[src/rtl/sb_reg_initiator.sv]
// Sideband register-access initiator: turns valid/ready read and 1-3 byte write
// requests into sb_registers bus cycles. Optional range check: SB_INIT_RANGE_CHECK_EN.
module sb_reg_initiator #(
  parameter int MAX_ADDR = 156
) (
  input  logic        sb_clk,
  input  logic        rst,
  input  logic        req_valid,
  output logic        req_ready,
  input  logic        req_write,
  input  logic [7:0]  req_addr,
  input  logic [1:0]  req_len,
  input  logic [23:0] req_wdata,
  output logic        rsp_valid,
  output logic [23:0] rsp_rdata,
  output logic        rsp_err,
  output logic        busy,
  output logic        s_read_o_s_write_0,
  output logic [7:0]  s_address_o,
  output logic [7:0]  s_data_o,
  input  logic [23:0] sb_read
);

`ifdef SB_INIT_RANGE_CHECK_EN
  localparam bit RANGE_EN = 1'b1;
`else
  localparam bit RANGE_EN = 1'b0;
`endif
  localparam logic [8:0] MAX9 = 9'(MAX_ADDR);

  typedef enum logic [2:0] {IDLE, WRITE, RD_ISSUE, RD_WAIT, RESP} state_t;

  state_t      state_q, state_d;
  logic [1:0]  len_q;
  logic [23:0] wdata_q;
  logic [1:0]  k_q, k_d;
  logic        rdy_q, rdy_d;
  logic        wr_n_d, rsp_valid_d, rsp_err_d, busy_d;
  logic [7:0]  addr_d, data_d;
  logic [23:0] rdata_d;

  logic        accept, wr_bad, rd_bad, last_byte;
  logic [8:0]  wr_end;

  function automatic logic [7:0] wbyte(input logic [23:0] w, input logic [1:0] i);
    case (i)
      2'd0:    wbyte = w[7:0];
      2'd1:    wbyte = w[15:8];
      default: wbyte = w[23:16];
    endcase
  endfunction

  // The registered ready is masked while rst is high so nothing is taken during reset
  assign req_ready = rdy_q && !rst;
  assign accept    = req_valid && req_ready;
  assign wr_end    = {1'b0, req_addr} + {7'd0, req_len} - 9'd1;
  assign wr_bad    = (req_len == 2'd0) || (RANGE_EN && (wr_end > MAX9));
  assign rd_bad    = RANGE_EN && ({1'b0, req_addr} > MAX9);
  assign last_byte = (k_q == len_q - 2'd1);

  always_comb begin
    state_d = state_q;
    case (state_q)
      IDLE: begin
        if (accept) begin
          if (req_write) state_d = wr_bad ? RESP : WRITE;
          else           state_d = rd_bad ? RESP : RD_ISSUE;
        end
      end
      WRITE:    state_d = last_byte ? RESP : WRITE;
      RD_ISSUE: state_d = RD_WAIT;
      RD_WAIT:  state_d = RESP;
      RESP:     state_d = IDLE;
      default:  state_d = IDLE;
    endcase
  end

  // Next values for the output registers, so every port reflects the state it enters
  always_comb begin
    k_d         = k_q;
    wr_n_d      = 1'b1;
    addr_d      = s_address_o;
    data_d      = s_data_o;
    rdata_d     = rsp_rdata;
    rsp_valid_d = (state_d == RESP);
    rsp_err_d   = 1'b0;
    rdy_d       = (state_d == IDLE);
    busy_d      = (state_d != IDLE);
    case (state_q)
      IDLE: begin
        if (accept) begin
          if (req_write && !wr_bad) begin
            wr_n_d = 1'b0;
            addr_d = req_addr;
            data_d = req_wdata[7:0];
            k_d    = 2'd0;
          end else if (!req_write && !rd_bad) begin
            addr_d = req_addr;
          end else begin
            rsp_err_d = 1'b1;
          end
        end
      end
      WRITE: begin
        if (!last_byte) begin
          k_d    = k_q + 2'd1;
          wr_n_d = 1'b0;
          addr_d = s_address_o + 8'd1;
          data_d = wbyte(wdata_q, k_q + 2'd1);
        end
      end
      RD_WAIT: rdata_d = sb_read;
      default: ;
    endcase
  end

  always_ff @(posedge sb_clk) begin
    if (rst) begin
      state_q            <= IDLE;
      k_q                <= 2'd0;
      rdy_q              <= 1'b1;
      s_read_o_s_write_0 <= 1'b1;
      s_address_o        <= 8'd0;
      s_data_o           <= 8'd0;
      rsp_valid          <= 1'b0;
      rsp_rdata          <= 24'd0;
      rsp_err            <= 1'b0;
      busy               <= 1'b0;
    end else begin
      state_q            <= state_d;
      k_q                <= k_d;
      rdy_q              <= rdy_d;
      s_read_o_s_write_0 <= wr_n_d;
      s_address_o        <= addr_d;
      s_data_o           <= data_d;
      rsp_valid          <= rsp_valid_d;
      rsp_rdata          <= rdata_d;
      rsp_err            <= rsp_err_d;
      busy               <= busy_d;
    end
  end

  always_ff @(posedge sb_clk) begin
    if (accept) begin
      len_q   <= req_len;
      wdata_q <= req_wdata;
    end
  end

endmodule

[config.mk]
export PLATFORM = asap7
export DESIGN_NAME = sb_reg_initiator
export DESIGN_NICKNAME = d
export VERILOG_FILES = /design/src/rtl/sb_reg_initiator.sv
export SDC_FILE = /design/constraint.sdc
export NUM_CORES = 1
export LEC_CHECK = 0
export BUFFER_PORTS_ARGS = -buffer_cell BUFx2_ASAP7_75t_R
export CAP_MARGIN = 20
export CORE_UTILIZATION = 50
export CORNER = TC
export DETAILED_ROUTE_END_ITERATION = 10
export PLACE_DENSITY = 0.79
export SLEW_MARGIN = 20
export SYNTH_ARGS = -nofsm -noshare
export SYNTH_HDL_FRONTEND = slang
export SYNTH_SLANG_ARGS = --single-unit
[constraint.sdc]
# times in ps, capacitances in fF
create_clock -name sb_clk -period 480 [get_ports sb_clk]
set_input_delay 72 -clock sb_clk [delete_from_list [all_inputs] [get_ports sb_clk]]
set_output_delay 72 -clock sb_clk [all_outputs]
set_load 3 [all_outputs]
==> qor.yml, run 1 <==
setup_path:
  critical_path_required_ps: 530
  r2r-start: "state_q[1]"
  crit_path_end_kind: "register"
  critPathKind: "reg -> reg"
  startpoint: "state_q[1]"
  worstSetupStartpointType: "register"
  arrival_ps: 389
  path_max_fanout: 27
synth:
  synthesis.area_um2: 50.8
  synthAdderAreaFrac: 0
  synth_ff_type: "DFFHQNx1"
  yosysWarnings: 1
  synthTopCellsByArea: "DFFHQNx1 (43%), OA211x2 (7.8%), OR3x1 (5.2%)"
  ys_seq_area_frac: 0.431
  synthArstFlopShare: 0
  ys_top_cells_by_count: "DFFHQNx1 (75), INVx1 (51), OA211x2 (34)"
  synth_xor_xnor_area_share: 0.00661
  yosysUniqueCellTypes: 35
  synth_compound_area_frac: 0.252
  synth_simple_gate_area_frac: 0.218
  synthMostInstantiatedCell: "DFFHQNx1"
  postSynthCellCount: 390
  synth_nets: 452
  synth_area_leader_cell: "DFFHQNx1"
  synth_area_per_cell_um2: 0.130
  synth_comb_area_leader: "compound AO/OA/AOI/OAI gates"
  synth_top_cell_area_share: 0.431
  ys_ff_latch: 75
sta:
  tightest_slew_ps: 165
  setup_tns_ps: 0
  fin_crit_sh: 0.706
  hold_viol_final: 0
  drv_slew: 0
  max_freq_mhz: 2950
  finalCriticalPeriod_ps: 339
  setup_viol: 0
  fin_worst_skew_ps: 6.10
  max_slew_margin: 0.485
  rsz0062_at_grt: "false"
pwr:
  power_frac_comb: 0.242
  power.density_mw_per_mm2: 7490
  clock_power_share: 0.236
  cellLeakagePower_nw: 54.7
  switchingPower_uw: 133
  peakVddDrop_mv: 1.93
  p_seq_frac: 0.522
  power.internal_uw: 315
  power_switching_share: 0.296
clock_tree:
  cts_sinks: 75
  cts_tree: "built"
  clockBufferDepth: 2
  cts_buffers: 9
  path_clk_slew_ps: 39
  cts_resized: 0
  cts_hold_buf: 0
  post-cts-setup-buffers: 0
  clk-insertion-delay-late_ps: 65
  root_buffer: "BUFx2"
  ctsHtreeMaxLevel: 3
detailed_routing:
  drc_errors: 0
  drt_pass1_iterations: 4
  dr_wl_m4_um: 111
  routed.top_layer: "M5"
  initialDrtViolationCount: 94
  detail_route.wl_per_cell_um: 1.75
  routed_via_density: 6.57
  ant_nets: 0
  wl_m2_um: 408
  wirelength_um: 980
  wl_m3_um: 418
  dr_total_vias: 3674
placement:
  port_buffers: 106
  dp_hpwl_um: 728
  dpl_cell_area_um2: 58.4
  gp_congestion: 0.539
flow_run:
  max-cap-violations: 0
layout:
  nNetsFinal: 543
  fillCellCount: 548
  final_cell_area_um2: 59.8
  area_growth_pct: 17.8
  antennaDiodeCount: 0
  layout-drive-gt1-share: 0.464
floorplan:
  initial_utilization: 0.506
  row_count: 37
  core_um2: 100
  die_x_um: 12.1
  ios: 107
  fp.dieH_um: 12.1
  dieArea_um2: 146
hold_path:
  min_from: "req_wdata[21]"
  hp-class: "in -> reg"
grt:
  grt_pass1_wl_um: 1570
  grt_usage: 0.0813
  overflow: 0
  grt_max_degree: 38
  grt_pass1_vias: 3380
outcome:
  status: "complete, no violations"
==> flip-flops by register name, indices dropped and copies added, names as in the netlist, 2 cells and up <==
name	count
k_q	2
state_q	2
s_data_o	8
len_q	2
wdata_q	24
rsp_rdata	24
s_address_o	8
==> power groups by stage <==
stage                     registers, mW  logic [mW]  clock network (mW)
after detailed placement          0.242       0.108                   0
final                             0.234       0.109               0.106
after global placement            0.242       0.107                   0
after floorplan                   0.238      0.0912                   0
after global routing              0.235       0.114               0.113
after CTS                         0.234       0.109               0.107
==> layout make-up <==
cell class	instances	area [um^2]	share of cell area
well taps	74	2.16	0.0361
flip-flops and latches	75	21.9	0.366
inverters	51	2.23	0.0373
repair buffers	109	7.99	0.134
clock inverters	3	0.248	0.00414
clock buffers	12	1.14	0.0190
multi-input cells	235	24.2	0.404
==> worst max-delay path, cell delays in order, from the launching register on <==
cell and delay [ps]:
DFFHQNx1 82, NAND2x2 27, OR2x2 71, AOI21x1 66, NOR2x1 42, AO32x1 32
==> cell families after synthesis <==
logic type                after synthesis
AOI/OAI and AO/OA                     111
xor gates and xnor gates                2
buffers and inverters                  80
DFF                                    75
and+or+nand+nor                       122
==> per-stage QoR <==
step                      utilization  total power [mW]  instances  setup slack (ps)  hold slack [ps]
final                           0.596             0.448        559               141             22.5
after floorplan                     -             0.330        390               221             59.0
after detailed placement        0.582             0.351        544               117             62.9
after CTS                       0.596             0.450        559               143             20.4
after global placement          0.582             0.349        544               125             62.4
after global routing            0.596             0.462        559               125             15.3
==> path summary, 6_finish.rpt <==
kind | endpoint | slack (ps) | cells after the start
max | s_address_o[1] | 141 | 5
min | wdata_q[21] | 23 | 2
max reg2reg | s_address_o[1] | 141 | 5
min reg2reg | s_address_o[5] | 62 | 1
==> layout by cell type (no fill, tap or decap), drive strengths merged, types with 14 or more instances in the layout <==
cell type	netlist	routed
OR2	28	28
OA211	34	34
AOI21	14	14
NOR2	19	19
DFFHQN	75	75
OA21	20	20
BUF	29	121
AO21	22	22
OR3	30	30
INV	51	54
NAND2	25	25
==> per-layer routing <==
layer,up-vias,track usage
M7,-,0
M6,0,0
M5,0,0.0324
M4,49,0.0322
M3,204,0.140
M2,1924,0.199
M1,1497,-
(Power assumes the default switching activity.)
==> inputs of run 2 (changes only) <==
ABC_AREA = 1   (was default)
CORE_UTILIZATION = 49   (was 50)
PLACE_DENSITY = 0.8   (was 0.79)
clock period = 305 ps   (was 480 ps; I/O delays follow)
==> run 2 against run 1 <==
  * Die area is 7.7% higher
  * Cell count is 14% higher
  * Synthesized cell count is 12% higher
  * Non-clock buffer count is 24 higher
  * Combinational power grew to 4.8 times the previous value
  * Clock skew is 0.88 ps higher
  * Largest cell class unchanged
==> qor.yml, run 2 <==
outcome:
  status: "complete, no violations"
synth:
  yosysWarnings: 1
  ys_ff_latch: 75
  synthesis.area_um2: 54.3
  synth_nets: 500
  synth_top_cell_area_share: 0.403
  synth_xor_xnor_area_share: 0.0177
  synthMostInstantiatedCell: "INVx1"
  yosysUniqueCellTypes: 27
  synth_area_per_cell_um2: 0.124
  synth_comb_area_leader: "compound AO/OA/AOI/OAI gates"
  synth_area_leader_cell: "DFFHQNx1"
  synthTopCellsByArea: "DFFHQNx1 (40%), NOR2x1 (8.2%), INVx1 (6.4%)"
  synth_compound_area_frac: 0.240
  synth_ff_type: "DFFHQNx1"
  ys_seq_area_frac: 0.403
  synthAdderAreaFrac: 0
  ys_top_cells_by_count: "INVx1 (80), DFFHQNx1 (75), NOR2x1 (51)"
  synthArstFlopShare: 0
  postSynthCellCount: 438
  synth_simple_gate_area_frac: 0.237
placement:
  place_inst: 605
  pre_cts_ws_ps: 9.73
  dpl_cell_area_um2: 63.2
  gp_congestion: 0.572
  port_buffers: 106
  dp_hpwl_um: 834
grt:
  grt_pass1_vias: 3874
  grt_pass1_wl_um: 1740
  grt_max_degree: 33
  grt_usage: 0.0868
  overflow: 0
flow_run:
  max-cap-violations: 0
setup_path:
  r2r-start: "rsp_valid"
  ff2ff_path_depth: 8
  critPathKind: "reg -> out"
  reg2reg_to: "s_address_o[0]"
  critical_path_required_ps: 259
  worstSetupStartpointType: "register"
  crit_path_end_kind: "output pin"
  arrival_ps: 241
  path_max_fanout: 25
  ff2ff_setup_slack_ps: 19
  startpoint: "rsp_valid"
clock_tree:
  clk-insertion-delay-late_ps: 66
  path_clk_slew_ps: 38
  clockBufferDepth: 2
  root_buffer: "BUFx2"
  cts_buffers: 9
  cts_tree: "built"
  ctsHtreeMaxLevel: 3
  cts_sinks: 75
sta:
  finalCriticalPeriod_ps: 287
  hold_viol_final: 0
  max_slew_margin: 0.749
  fin_ws_ps: 18.3
  setup_viol: 0
  max_freq_mhz: 3490
  fin_crit_sh: 0.940
  setup_tns_ps: 0
  tightest_slew_ps: 80.4
  whs_ps: 7.39
  fin_worst_skew_ps: 6.99
  drv_slew: 0
  rsz0062_at_grt: "false"
detailed_routing:
  ant_nets: 0
  drc_errors: 0
  drt_pass1_iterations: 3
  dr_wl_m4_um: 123
  wirelength_um: 1090
  routed_via_density: 6.34
  dr_total_vias: 4032
  wl_m3_um: 527
  wl_m2_um: 386
  detail_route.wl_per_cell_um: 1.71
  initialDrtViolationCount: 75
floorplan:
  dieArea_um2: 157
  row_count: 38
  fp.dieH_um: 12.5
  ios: 107
  die_x_um: 12.5
  initial_utilization: 0.505
  core_um2: 107
hold_path:
  hp-class: "in -> reg"
  min_from: "req_wdata[11]"
  hold-path-endpoint: "wdata_q[11]"
  min_path_cells: 3
layout:
  stdcell_count: 636
  final_common_cell: "BUFx2"
  area_growth_pct: 22.7
  antennaDiodeCount: 0
  utilization: 0.620
  reg_top3: "rsp_rdata: 24 flops, wdata_q: 24 flops"
  nNetsFinal: 618
  final_cell_area_um2: 66.6
  layout-drive-gt1-share: 0.370
  mostFrequentLayoutCells: "BUFx2 (126), INVx1 (80), DFFHQNx1 (75), NOR2x1 (51), AO21x1 (36)"
pwr:
  finalPower_mw: 1.22
  cellLeakagePower_nw: 58.1
  peakVddDrop_mv: 9.07
  power.density_mw_per_mm2: 18300
[run 2: area by class of cell]
cell class / instances / area [um^2]
flip-flops and latches: 75 / 21.9
clock inverters: 1 / 0.0729
multi-input cells: 255 / 26.8
well taps: 76 / 2.22
repair buffers: 133 / 10.0
fillers: 585 / 40.8
inverters: 82 / 3.63
clock buffers: 14 / 1.97
[run 2: what timing repair did]
item,in CTS,in global routing
setup buffers,0,5
hold endpoints to repair,9,2
endpoints found under the setup margin,0,8
gates resized for setup,0,1
hold buffers,9,2
[run 2: cells by family after synthesis]
group,Yosys count
buffers and inverters,108
DFF,75
xor gates and xnor gates,6
AOI/OAI and AO/OA,119
and+or+nand+nor,130
[run 2: worst max path at each step]
stage | end | slack [ps]
after floorplan | s_data_o[0] | 14
after global placement | s_data_o[6] | 16
after detailed placement | s_data_o[3] | 10
after CTS | s_data_o[3] | 4
after global routing | rsp_valid | 5
final | rsp_valid | 18
[run 2: metal layers]
| metal | up-vias | track usage | share of wire |
|---|---|---|---|
| M1 | 1672 | - | - |
| M2 | 2072 | 0.181 | 0.35 |
| M3 | 232 | 0.173 | 0.48 |
| M4 | 56 | 0.0414 | 0.11 |
| M5 | 0 | 0.0307 | 0.048 |
| M6 | 0 | 0 | 0 |
| M7 | - | 0 | 0 |
[run 2: worst max-delay path, cell delays in order, from the launching register on]
cell and delay [ps]:
DFFHQNx1 79, INVx1 17, BUFx3 42, BUFx2 35
[run 2: power breakdown]
part	switching, mW	internal (mW)
registers	0.0526	0.431
logic	0.305	0.213
clock network	0.101	0.121
total	0.458	0.765
